## config.mk

```make
export PLATFORM = ihp-sg13g2
export DESIGN_NAME = boost_duty_ctrl
export DESIGN_NICKNAME = d
export VERILOG_FILES = /design/src/rtl/boost_duty_ctrl.sv
export SDC_FILE = /design/constraint.sdc
export NUM_CORES = 1
export LEC_CHECK = 0
export ABC_CLOCK_PERIOD_IN_PS = 2520
export BUFFER_PORTS_ARGS = -buffer_cell sg13g2_buf_4
export CORE_MARGIN = 20
export CORE_UTILIZATION = 49
export CTS_CLUSTER_SIZE = 4
export DETAILED_ROUTE_END_ITERATION = 8
export HOLD_SLACK_MARGIN = 0.02
export PLACE_DENSITY = 0.66
export REMOVE_ABC_BUFFERS = 1
export SYNTH_ARGS = -nofsm -noshare
export SYNTH_HDL_FRONTEND = slang
export SYNTH_SLANG_ARGS = --single-unit
```

## constraint.sdc

```tcl
create_clock -name clk -period 2.52 [get_ports clk]
set_input_delay 0.252 -clock clk [delete_from_list [all_inputs] [get_ports clk]]
set_output_delay 0.252 -clock clk [all_outputs]
set_load 0.01 [all_outputs]
```

## src/rtl/boost_duty_ctrl.sv

```systemverilog
// Boost PWM duty sequencer: clamps requested duty, soft-ramps the applied
// duty one STEP per control interrupt, handles shutdown ramp and latched fault.
//
// state    | meaning
// ---------+-----------------------------------------------------------
// IDLE     | output off, waiting for enable
// RAMP     | stepping d_boost toward the target on each tick
// HOLD     | d_boost equals target, waiting for a new target
// SHUTDOWN | stepping d_boost down to zero on each tick
// FAULT    | duty forced to zero, target cleared, waiting for release
module boost_duty_ctrl #(
    parameter int unsigned D_MAX = 900,
    parameter int unsigned STEP  = 4
) (
    input  logic       clk,
    input  logic       rst,
    input  logic       ce,
    input  logic       enable,
    input  logic       fault,
    input  logic       clk_int,
    input  logic [9:0] tgt_duty,
    input  logic       tgt_valid,
    output logic       tgt_ready,
    output logic [9:0] d_boost,
    output logic       at_target,
    output logic       fault_latched,
    output logic [2:0] state
);

    typedef enum logic [2:0] {
        ST_IDLE     = 3'd0,
        ST_RAMP     = 3'd1,
        ST_HOLD     = 3'd2,
        ST_SHUTDOWN = 3'd3,
        ST_FAULT    = 3'd4
    } state_t;

    localparam logic [10:0] STEP_W  = 11'(STEP);
    localparam logic [9:0]  STEP_10 = 10'(STEP);
    localparam logic [9:0]  D_MAX_W = 10'(D_MAX);

    state_t     state_q, state_d;
    logic [9:0] duty_q, duty_d;
    logic [9:0] tgt_q, tgt_d;
    logic       at_target_q, at_target_d;
    logic       fault_latched_q, fault_latched_d;
    logic       sync1_q, sync1_d;
    logic       sync2_q, sync2_d;
    logic       sync3_q, sync3_d;

    logic        tick;
    logic        xfer;
    logic [9:0]  tgt_clamped;
    logic [10:0] duty_ext;
    logic [10:0] tgt_ext;
    logic [10:0] up_sum;
    logic [9:0]  ramp_up;
    logic [9:0]  ramp_dn;
    logic [9:0]  ramp_step;
    logic [9:0]  ramp_next;
    logic [9:0]  sd_floor;
    logic [9:0]  sd_next;

    // clk_int arrives from the slow domain; sync2 vs sync3 gives one pulse per rising edge
    assign tick = sync2_q & ~sync3_q;

    assign tgt_ready   = (state_q != ST_FAULT);
    assign xfer        = tgt_valid & tgt_ready & ce;
    assign tgt_clamped = (tgt_duty > D_MAX_W) ? D_MAX_W : tgt_duty;

    // Step arithmetic is done one bit wider so neither direction can wrap
    assign duty_ext = {1'b0, duty_q};
    assign tgt_ext  = {1'b0, tgt_q};
    assign up_sum   = duty_ext + STEP_W;
    assign ramp_up  = (up_sum >= tgt_ext) ? tgt_q : up_sum[9:0];
    assign ramp_dn  = (duty_ext >= (tgt_ext + STEP_W)) ? (duty_q - STEP_10) : tgt_q;

    assign ramp_step = (duty_q < tgt_q) ? ramp_up :
                       (duty_q > tgt_q) ? ramp_dn : duty_q;
    assign ramp_next = tick ? ramp_step : duty_q;

    assign sd_floor = (duty_ext > STEP_W) ? (duty_q - STEP_10) : 10'd0;
    assign sd_next  = tick ? sd_floor : duty_q;

    // Next-state, duty, target and flag computation; everything holds while ce is low
    always_comb begin
        state_d         = state_q;
        duty_d          = duty_q;
        tgt_d           = tgt_q;
        at_target_d     = at_target_q;
        fault_latched_d = fault_latched_q;
        sync1_d         = sync1_q;
        sync2_d         = sync2_q;
        sync3_d         = sync3_q;

        if (ce) begin
            sync1_d = clk_int;
            sync2_d = sync1_q;
            sync3_d = sync2_q;

            if (xfer) begin
                tgt_d = tgt_clamped;
            end

            if (fault) begin
                state_d = ST_FAULT;
                duty_d  = 10'd0;
                tgt_d   = 10'd0;
            end else begin
                case (state_q)
                    ST_IDLE: begin
                        duty_d = 10'd0;
                        if (enable) begin
                            state_d = ST_RAMP;
                        end
                    end
                    ST_RAMP: begin
                        if (!enable) begin
                            state_d = ST_SHUTDOWN;
                        end else begin
                            // step follows the old target; HOLD only once duty matches the live one
                            duty_d = ramp_next;
                            if (ramp_next == tgt_d) begin
                                state_d = ST_HOLD;
                            end
                        end
                    end
                    ST_HOLD: begin
                        if (!enable) begin
                            state_d = ST_SHUTDOWN;
                        end else if (xfer && (tgt_clamped != duty_q)) begin
                            state_d = ST_RAMP;
                        end
                    end
                    ST_SHUTDOWN: begin
                        if (enable) begin
                            state_d = ST_RAMP;
                        end else begin
                            duty_d = sd_next;
                            if (sd_next == 10'd0) begin
                                state_d = ST_IDLE;
                            end
                        end
                    end
                    ST_FAULT: begin
                        duty_d = 10'd0;
                        if (!enable) begin
                            state_d = ST_IDLE;
                        end
                    end
                    default: begin
                        state_d = ST_IDLE;
                        duty_d  = 10'd0;
                    end
                endcase
            end

            at_target_d     = (state_d == ST_HOLD) && (duty_d == tgt_d);
            fault_latched_d = (state_d == ST_FAULT);
        end
    end

    // Register update with synchronous reset
    always_ff @(posedge clk) begin
        if (rst) begin
            state_q         <= ST_IDLE;
            duty_q          <= 10'd0;
            tgt_q           <= 10'd0;
            at_target_q     <= 1'b0;
            fault_latched_q <= 1'b0;
            sync1_q         <= 1'b0;
            sync2_q         <= 1'b0;
            sync3_q         <= 1'b0;
        end else begin
            state_q         <= state_d;
            duty_q          <= duty_d;
            tgt_q           <= tgt_d;
            at_target_q     <= at_target_d;
            fault_latched_q <= fault_latched_d;
            sync1_q         <= sync1_d;
            sync2_q         <= sync2_d;
            sync3_q         <= sync3_d;
        end
    end

    assign d_boost       = duty_q;
    assign at_target     = at_target_q;
    assign fault_latched = fault_latched_q;
    assign state         = state_q;

endmodule

```

==> results of run 1 <==
==> layout by cell type (no fill, tap or decap), types with 2 or more instances in the layout <==
| cell type | instances |
|---|---|
| sg13g2_nor3_2 | 4 |
| sg13g2_tiehi | 27 |
| sg13g2_nor2_2 | 2 |
| sg13g2_a21oi_1 | 51 |
| sg13g2_and4_2 | 2 |
| sg13g2_nor4_1 | 19 |
| sg13g2_nor2b_2 | 4 |
| sg13g2_nand2_1 | 70 |
| sg13g2_buf_1 | 132 |
| sg13g2_buf_4 | 40 |
| sg13g2_nor2b_1 | 19 |
| sg13g2_a21o_1 | 19 |
| sg13g2_nand2b_1 | 29 |
| sg13g2_o21ai_1 | 58 |
| sg13g2_nor3_1 | 23 |
| sg13g2_nand2b_2 | 3 |
| sg13g2_dfrbpq_2 | 6 |
| sg13g2_inv_1 | 22 |
| sg13g2_or2_1 | 9 |
| sg13g2_and4_1 | 7 |
| sg13g2_nor4_2 | 10 |
| sg13g2_nand3_1 | 36 |
| sg13g2_or3_1 | 8 |
| sg13g2_and2_1 | 12 |
| sg13g2_nand4_1 | 6 |
| sg13g2_dfrbpq_1 | 21 |
| sg13g2_or4_1 | 9 |
| sg13g2_mux2_1 | 14 |
| sg13g2_a22oi_1 | 42 |
| sg13g2_nand3b_1 | 5 |
| sg13g2_xor2_1 | 5 |
| sg13g2_buf_8 | 3 |
| sg13g2_buf_2 | 24 |
| sg13g2_and3_2 | 2 |
| sg13g2_and3_1 | 12 |
| sg13g2_a21oi_2 | 5 |
| sg13g2_a221oi_1 | 14 |
| sg13g2_nor2_1 | 67 |
| sg13g2_xnor2_1 | 22 |
==> cells by family (layout without fill, tap and decap cells) <==
family,Yosys count,after routing,share of synthesized area [%]
other,1,27,0.0874
xor gates and xnor gates,27,27,4.72
buffers and inverters,94,222,12.3
and+or+nand+nor,358,358,40.3
AOI/OAI and AO/OA,190,190,23.6
muxes,14,14,3.06
DFF,27,27,15.9
==> worst register-to-register path, stage delays in order (launching register included) <==
cell and delay, ns:
sg13g2_dfrbpq_1 0.32, sg13g2_nor2b_1 0.11, sg13g2_nor4_2 0.17, sg13g2_and4_1 0.21, sg13g2_a221oi_1 0.12, sg13g2_buf_8 0.12, sg13g2_buf_1 0.09, sg13g2_nor2_1 0.13
sg13g2_nand2b_1 0.13, sg13g2_a21oi_1 0.14, sg13g2_mux2_1 0.19, sg13g2_xnor2_1 0.15, sg13g2_nor4_2 0.17, sg13g2_a221oi_1 0.13, sg13g2_or2_1 0.14, sg13g2_o21ai_1 0.07
==> power groups by stage <==
stage,Combinational (mW),Clock [mW],Sequential (mW)
after floorplan,0.173,0,0.600
after global placement,0.297,0,0.596
after detailed placement,0.303,0,0.596
after CTS,0.311,0.185,0.587
after global routing,0.351,0.199,0.587
final,0.328,0.183,0.588
==> layout make-up <==
class	instances	area, um2	area share [%]
clock buffers	5	72.6	0.761
clock inverters	1	5.44	0.0570
inverters	22	122	1.27
multi-input cells	589	6060	63.5
flip-flops and latches	27	1330	14.0
tie cells	27	196	2.05
repair buffers	194	1750	18.4
==> repair_timing <==
| item | 4_1_cts | 5_1_grt |
|---|---|---|
| endpoints found under the hold margin | 0 | 0 |
| resized for setup | 11 | 24 |
| pin swaps | 11 | 27 |
| endpoints found under the setup margin | 3 | 3 |
| setup buffers | 9 | 17 |
| hold buffers | 0 | 0 |
==> flip-flops by register name (all words and copies together) (netlist names) <==
register   cells
d_boost       10
tgt_q         10
state          3
at_target      1
sync1_q        1
sync2_q        1
sync3_q        1
==> how the worst min path moves through the flow <==
stage / from / to / slack (ns) / depth (start not counted)
after floorplan: sync1_q / sync2_q / 0.27 / 2
after global placement: sync1_q / sync2_q / 0.29 / 2
after detailed placement: at_target / at_target / 0.29 / 2
after CTS: rst / sync1_q / 0.18 / 2
after global routing: rst / sync1_q / 0.18 / 2
final: rst / sync1_q / 0.19 / 2
==> per-layer routing <==
| layer | global-route usage (%) | vias to the layer above | part of all wire (%) |
|---|---|---|---|
| Metal5 | 0.0985 | - | 0.65 |
| Metal4 | 1.13 | 15 | 10 |
| Metal3 | 17.1 | 382 | 43 |
| Metal2 | 26.9 | 2757 | 46 |
| Metal1 | - | 2838 | - |
==> stage by stage <==
stage | hold WS, ns | setup TNS, ns | power, mW | cell area (um2)
6_report | 0.189 | -0.00393 | 1.10 | 9540
5_1_grt | 0.183 | -0.226 | 1.14 | 9540
4_1_cts | 0.183 | 0 | 1.08 | 9300
3_5_place_dp | 0.289 | -0.0465 | 0.899 | 9120
3_3_place_gp | 0.286 | 0 | 0.894 | 9120
2_1_floorplan | 0.269 | -1.09 | 0.773 | 7590
==> flow_metrics.tcl, run 1 <==
set metrics [dict create \
    run_status "finished with violations" \
    failing_checks "negative setup slack" \
    setup.worst_path.start "d_boost[9]" \
    pin_count 33 \
    layout-drive-gt1-share_pct 12.4 \
    netlist_top_cells_count "sg13g2_nand2_1 (70), sg13g2_nor2_1 (67), sg13g2_o21ai_1 (58)" \
    yosysWarningCount 1 \
    critical_path.startpoint_type "flop" \
    finalCriticalPeriod_ns 2.52 \
    grt_start_max_net_pins 9 \
    end_of_flow_core_utilization_pct 59.0 \
    p_comb_share_pct 29.9 \
    hpwl_reported_at_the_end_of_detailed_placement_um 19300 \
    clock_power_share_pct 16.6 \
    critical_path.max_fanout 8 \
    ff2ff_setup_slack_ns -0.004 \
    synth_cells 711 \
    final_net_count 883 \
    switching_share_pct 27.7 \
    route.vias.total 5992 \
    clkSlewWorstSetupHoldPaths_ns 0.06 \
    dp_cells 833 \
    placement.io_buffers 32 \
    cts_sinks 27 \
    critical-path-slowest-cell "sg13g2_dfrbpq_1" \
    synth.avg_cell_area_um2 11.7 \
    tritoncts.num_buffers 5 \
    synth.distinct_cells 37 \
    place_ws_ns -0.0440 \
    cell_internal_pwr_mw 0.794 \
    synth_top_cell_by_area "sg13g2_dfrbpq_1" \
    leakage_power_of_the_design_nw 445 \
    coreArea_um2 16200 \
    worst_hold_path_type "in2reg" \
    antenna_cells 0 \
    path_buf_inv 2 \
    finalHoldViolations 0 \
    grt_usage_pct 11.0 \
    floorplan.rows 33 \
    final_report_max_slew_violation_count 0 \
    worstReg2RegStart "d_boost[9]" \
    rsz_0062_raised_after_global_routing "true" \
    max_cap_violations 0 \
    timing.clock.skew_ns 0.00348 \
    worst-path-stages 15 \
    max-slew-margin-rel_pct 85.8 \
    worstPathCellList "nor2b_1 -> nor4_2 -> and4_1 -> a221oi_1 -> buf_8 -> buf_1 -> nor2_1 -> nand2b_1 -> a21oi_1 -> mux2_1 -> xnor2_1 -> nor4_2 -> a221oi_1 -> or2_1 -> o21ai_1" \
    global_route.overflow_total 0 \
    route.detailed.vias_per_inst 6.93 \
    cells_on_worst_reg2reg_path 15 \
    power_frac_seq_pct 53.5 \
    final_min_period_over_clock_period_pct 100 \
    drt-metal2-wl_um 11000 \
    clock_latency_ns 0.20 \
    nWellTaps 0 \
    grt_antenna_before_repair 0 \
    synth.most_common_cell "sg13g2_nand2_1" \
    x_dimension_of_the_die_um 170 \
    antenna_left 0 \
    cp-endpoint "at_target" \
    die_area_um2 29000 \
    route.detailed.wl_per_inst_um 27.6 \
    cp_data_required_time_ns 2.60 \
    post_route_drc_violation_count 0 \
    initial_core_util_pct 51.3 \
    drv_fanout 0 \
    drt_pre_antenna_iters 5 \
    post_synth_instance_area_um2 8300 \
    yosysSeqAreaShare_pct 15.9 \
    detailroute.wirelength.metal4_um 2390 \
    worst_r2r_endpoint "at_target" \
    critical_path.endpoint_type "flop" \
    root_buffer "sg13g2_buf_4" \
    metal3WireLength_um 10300 \
    final-instance-count-excl-fill 865 \
    layout.filler_cells 986 \
    ys.flop_type "sg13g2_dfrbpq_1" \
    synthTopCellsByArea "sg13g2_dfrbpq_1 (16%), sg13g2_o21ai_1 (6.3%), sg13g2_nand2_1 (6.1%), sg13g2_a21oi_1 (5.9%), sg13g2_nor2_1 (5.9%)" \
    timing.critical_path.max_delay_family "simple AND/OR/NAND/NOR gates" \
    power.density_nw_per_um2 115 \
    count_of_state_elements_after_synthesis 27 \
    number_of_global_route_vias_before_repair 5693 \
    finalSetupViolCount 1 \
    yosysTopAreaCellShare_pct 15.9 \
    ctsHtreeMaxLevel 2 \
    area_growth_syn_to_layout_pct 15.0 \
    timing.setup.critical_path_class "reg2reg" \
    cts_tree "done" \
    slowest_delay_ns 0.32 \
    detailedRoute.firstIterationViolations 550 \
    critical_path_arrival_ns 2.61 \
    totalWireLength_um 23800 \
    clk_path_buf_depth 2 \
    setup_slack_ns -0.00393 \
    routabilityCongestion 0.546 \
    max_slew.worst_pin.slew_ns 0.356 \
    grt_pass1_wl_um 36900 \
    timing.fmax_mhz 396 \
    chipHeight_um 170 \
    sw_pwr_mw 0.304 \
    max-vdd-ir-drop_v 0.00217 \
]
Power figures use the tool's default switching activity.
==> run 2: changes to the inputs <==
- RECOVER_POWER: not set -> 50
==> run 2 against run 1 <==
The run now ends clean; clock skew rose by 0.0025 ns; fmax rose by 0.48%; sequential share of layout area barely moved; clock power barely moved; count of clock-buffer cells in the layout did not move; wire length fell by 0.34%; via count rose by 0.33%; sequential power barely moved; utilization fell by 0.13 points; final cell count did not move; critical path depth did not move; largest power group unchanged.
==> flow_metrics.tcl, run 2 (same netlist as run 1, synthesis figures left out) <==
set metrics [dict create \
    global_route.overflow_total 0 \
    most-common-layout-cells "sg13g2_buf_1 (135), sg13g2_nand2_1 (70), sg13g2_nor2_1 (67)" \
    post_route_drc_violation_count 0 \
    cp_data_required_time_ns 2.60 \
    max_slew.worst_pin.slew_ns 0.350 \
    max_cap_violations 0 \
    end_of_flow_core_utilization_pct 58.9 \
    worst_hold_path_type "in2reg" \
    coreArea_um2 16200 \
    area_growth_syn_to_layout_pct 14.7 \
    clock_power_share_pct 16.9 \
    totalWireLength_um 23800 \
    power_frac_seq_pct 53.4 \
    drt_pre_antenna_iters 5 \
    root_buffer "sg13g2_buf_4" \
    worstPathCellList "nor2b_1 -> nor4_2 -> and4_1 -> a221oi_1 -> buf_8 -> buf_1 -> nor2_1 -> nand2b_1 -> a21oi_1 -> mux2_1 -> xnor2_1 -> nor4_2 -> a221oi_1 -> or2_1 -> o21ai_1" \
    rsz_0062_raised_after_global_routing "true" \
    p_comb_share_pct 29.7 \
    slowest_delay_ns 0.32 \
    tritoncts.num_buffers 5 \
    hold-worst-slack_ns 0.186 \
    setup_tns_ns 0 \
    number_of_global_route_vias_before_repair 5693 \
    critical_path.startpoint_type "flop" \
    x_dimension_of_the_die_um 170 \
    critical_path.max_fanout 8 \
    power.total_mw 1.10 \
    detailedRoute.firstIterationViolations 546 \
    max-slew-margin-rel_pct 86.0 \
    grt_pass1_wl_um 36900 \
    drv_fanout 0 \
    cts_sinks 27 \
    antenna_cells 0 \
    critical_path_arrival_ns 2.60 \
    grt_start_max_net_pins 9 \
    mostFrequentLayoutCell "sg13g2_buf_1" \
    final_min_period_over_clock_period_pct 99.7 \
    floorplan.rows 33 \
    layout-drive-gt1-share_pct 11.8 \
    power.density_nw_per_um2 115 \
    timing.setup.critical_path_class "reg2reg" \
    run_status "complete, no violations" \
    grt_antenna_before_repair 0 \
    cell_internal_pwr_mw 0.793 \
    postCtsHoldBufs 0 \
    finalSetupViolCount 0 \
    detailroute.wirelength.metal4_um 2590 \
    final_net_count 883 \
    switching_share_pct 27.8 \
    route.detailed.vias_per_inst 6.95 \
    antenna_left 0 \
    route.vias.total 6012 \
    leakage_power_of_the_design_nw 445 \
    finalHoldViolations 0 \
    clkSlewWorstSetupHoldPaths_ns 0.06 \
    critical-path-slowest-cell "sg13g2_dfrbpq_1" \
    metal3WireLength_um 10300 \
    timing.clock.skew_ns 0.00596 \
    final_report_max_slew_violation_count 0 \
    ctsHtreeMaxLevel 2 \
    hpwl_reported_at_the_end_of_detailed_placement_um 19300 \
    timing.fmax_mhz 398 \
    route.detailed.wl_per_inst_um 27.5 \
    final_cell_area_um2 9520 \
    finalCriticalPeriod_ns 2.51 \
    sw_pwr_mw 0.306 \
    cts_tree "done" \
    placement.io_buffers 32 \
    routabilityCongestion 0.546 \
    critical_path.endpoint_type "flop" \
    grt_usage_pct 11.0 \
    max-vdd-ir-drop_v 0.00219 \
    chipHeight_um 170 \
    nWellTaps 0 \
    pin_count 33 \
    clock_latency_ns 0.21 \
    initial_core_util_pct 51.3 \
    drt-metal2-wl_um 10700 \
    placedInstanceArea_um2 9120 \
    die_area_um2 29000 \
    clk_path_buf_depth 2 \
]
run 2: cell count changes in the layout (fill, tap and decap cells not counted):
cell,previous run,this run
sg13g2_buf_1,132,135
sg13g2_buf_4,40,35
sg13g2_dlygate4sd2_1,0,2
run 2: final timing paths:
| kind | slack [ns] | endpoint | cells after the start | from |
|---|---|---|---|---|
| hold reg to reg | 0.30 | at_target | 2 | at_target |
| setup reg to reg | 0.008 | at_target | 15 | d_boost[9] |
| hold / removal | 0.19 | d_boost[9] | 2 | rst |
| setup / recovery | 0.008 | at_target | 15 | d_boost[9] |
run 2: critical path, delay by kind of cell (launching register included):
kind                   cells  cell delay (ns)
AO/OA/AOI/OAI              4             0.46
XOR/XNOR                   1             0.15
buffers and inverters      2             0.22
flip-flops                 1             0.32
multiplexers               1             0.19
AND/OR/NAND/NOR            7             1.04
run 2: timing repair:
action | CTS | global route
pin swaps | 11 | 27
resized for setup | 11 | 24
setup buffers | 9 | 17
setup endpoints to repair | 3 | 3
run 2: stage by stage:
step / std cells / setup WS, ns
after floorplan: 665 / -0.395
after global placement: 833 / 0.0188
after detailed placement: 833 / -0.0440
after CTS: 848 / 0.00000755
after global routing: 865 / -0.115
final: 865 / 0.00819
run 2: area by class of cell:
cell class	count	area (um2)
fillers	989	6650
inverters	22	122
clock buffers	5	72.6
repair buffers	194	1730
clock inverters	1	5.44
flip-flops and latches	27	1330
tie cells	27	196
multi-input cells	589	6060
run 2: layer usage:
metal	track usage (%)	vias to the layer above	part of all wire (%)
Metal5	0.0985	-	0.49
Metal4	1.13	20	11
Metal3	17.1	393	43
Metal2	26.9	2754	45
Metal1	-	2845	-
run 2: power groups by stage:
stage | registers (mW) | logic, mW | clock network (mW)
finish | 0.587 | 0.327 | 0.185
global route | 0.587 | 0.351 | 0.199
CTS | 0.587 | 0.311 | 0.185
detailed placement | 0.596 | 0.303 | 0
global placement | 0.596 | 0.297 | 0
floorplan | 0.600 | 0.173 | 0
==> run 3: changes to the inputs <==
- CORE_MARGIN: 20 -> 35
- HOLD_SLACK_MARGIN: 0.02 -> not set
==> run 3 against run 2 <==
The flow now finishes with violations (negative setup slack); worst setup slack worse by 0.029 ns; largest power group unchanged; sequential share of layout area up 0.068 points; largest cell class unchanged; sequential cell count unchanged.
==> flow_metrics.tcl, run 3 (same netlist as run 1, synthesis figures left out) <==
set metrics [dict create \
    leakage_power_of_the_design_nw 458 \
    area_growth_syn_to_layout_pct 14.4 \
    route.vias.total 5931 \
    floorplan.rows 33 \
    power.density_nw_per_um2 117 \
    hpwl_reported_at_the_end_of_detailed_placement_um 20000 \
    final_net_count 876 \
    number_of_global_route_vias_before_repair 5482 \
    run_status "finished with violations" \
    critical_path.startpoint_type "flop" \
    p_comb_share_pct 30.4 \
    post_route_drc_violation_count 0 \
    finalHoldViolations 0 \
    grt_start_max_net_pins 9 \
    power.total_mw 1.11 \
    pin_count 33 \
    drv_fanout 0 \
    max-slew-margin-rel_pct 86.8 \
    switching_share_pct 28.1 \
    postCtsHoldBufs 0 \
    ctsHtreeMaxLevel 2 \
    route.detailed.wl_per_inst_um 28.5 \
    timing.clock.skew_ns 0.00916 \
    ff_latch_area_um2 1340 \
    rsz_0062_raised_after_global_routing "true" \
    nWellTaps 0 \
    end_of_flow_core_utilization_pct 58.5 \
    global_route.overflow_total 0 \
    place_ws_ns -0.143 \
    detailedRoute.firstIterationViolations 532 \
    cts_sinks 27 \
    clock_latency_ns 0.21 \
    final_report_max_slew_violation_count 0 \
    clock_power_share_pct 16.8 \
    chipHeight_um 200 \
    route.detailed.vias_per_inst 6.91 \
    critical_path_arrival_ns 2.62 \
    drt_pre_antenna_iters 4 \
    finalSetupViolCount 1 \
    root_buffer "sg13g2_buf_4" \
    timing.fmax_mhz 394 \
    setup_tns_ns -0.0208 \
    x_dimension_of_the_die_um 200 \
    tritoncts.num_buffers 5 \
    clkSlewWorstSetupHoldPaths_ns 0.06 \
    finalCriticalPeriod_ns 2.54 \
    grt_antenna_before_repair 0 \
    grt_pass1_wl_um 36900 \
    cell_internal_pwr_mw 0.799 \
    antenna_left 0 \
    die_area_um2 40100 \
    worst_hold_path_type "in2reg" \
    cp_data_required_time_ns 2.60 \
    placement.io_buffers 32 \
    initial_core_util_pct 51.2 \
    totalWireLength_um 24400 \
    final_min_period_over_clock_period_pct 101 \
    max_cap_violations 0 \
    timing.setup.critical_path_class "reg2reg" \
    routabilityCongestion 0.534 \
    failing_checks "negative setup slack" \
    max-vdd-ir-drop_v 0.00477 \
    grt_usage_pct 7.88 \
    layout.filler_cells 974 \
    clk_path_buf_depth 2 \
    mostFrequentLayoutCell "sg13g2_buf_1" \
    hold-worst-slack_ns 0.223 \
    max_slew.worst_pin.slew_ns 0.330 \
    antenna_cells 0 \
    most-common-layout-cells "sg13g2_buf_1 (129), sg13g2_nand2_1 (68), sg13g2_nor2_1 (67)" \
    layout-drive-gt1-share_pct 12.6 \
    sw_pwr_mw 0.313 \
    setup_slack_ns -0.0208 \
    coreArea_um2 16200 \
    power_frac_seq_pct 52.8 \
    critical_path.max_fanout 7 \
    combined_area_of_the_multi_input_logic_cells_um2 6060 \
    critical_path.endpoint_type "flop" \
    cts_tree "done" \
]
[run 3: worst max-delay path: stages, from the launching register on]
cell	delay [ns]
sg13g2_dfrbpq_2	0.20
sg13g2_and4_2	0.26
sg13g2_and4_1	0.20
sg13g2_or4_1	0.11
sg13g2_nor2_1	0.05
sg13g2_a221oi_1	0.19
sg13g2_buf_8	0.14
sg13g2_buf_8	0.08
sg13g2_mux2_1	0.16
sg13g2_nor4_2	0.21
sg13g2_o21ai_1	0.14
sg13g2_xnor2_1	0.11
sg13g2_nand4_1	0.20
sg13g2_nor4_2	0.20
sg13g2_a22oi_1	0.08
sg13g2_o21ai_1	0.09
[run 3: through the flow]
step | cells | area [um2]
after floorplan | 665 | 7590
after global placement | 818 | 8990
after detailed placement | 818 | 8990
after CTS | 827 | 9140
after global routing | 858 | 9500
final | 858 | 9500
[run 3: final cells by class]
cell class | count | area share, %
clock inverter | 1 | 0.0573
tie | 27 | 2.06
timing repair buffer | 187 | 18.0
sequential | 27 | 14.1
inverter | 22 | 1.28
multi-input combinational | 589 | 63.8
clock buffer | 5 | 0.764
[run 3: what timing repair did]
action,in CTS,in global routing
setup endpoints to repair,3,4
gates resized for setup,11,36
setup buffers,3,31
pin swaps,2,25
[run 3: per-layer routing]
metal	part of all wire [%]	up-vias	routed length (um)	global-route usage, %
Metal4	9.6	18	2340	0.320
Metal2	46	2719	11100	19.1
Metal5	0.37	-	91	0
Metal3	44	377	10900	12.8
Metal1	-	2817	-	-
[run 3: final timing paths]
check,to,from,slack [ns],depth (start not counted)
worst max-delay path,at_target,tgt_q[2],-0.02,15
worst min-delay path,sync1_q,clk_int,0.22,3
worst max register to register,at_target,tgt_q[2],-0.02,15
worst min register to register,at_target,at_target,0.30,2
[run 3: power groups by stage]
stage,logic [mW],registers (mW),clock network [mW]
2_1_floorplan,0.173,0.600,0
3_3_place_gp,0.296,0.597,0
3_5_place_dp,0.299,0.597,0
4_1_cts,0.306,0.587,0.190
5_1_grt,0.361,0.587,0.206
6_report,0.338,0.588,0.187
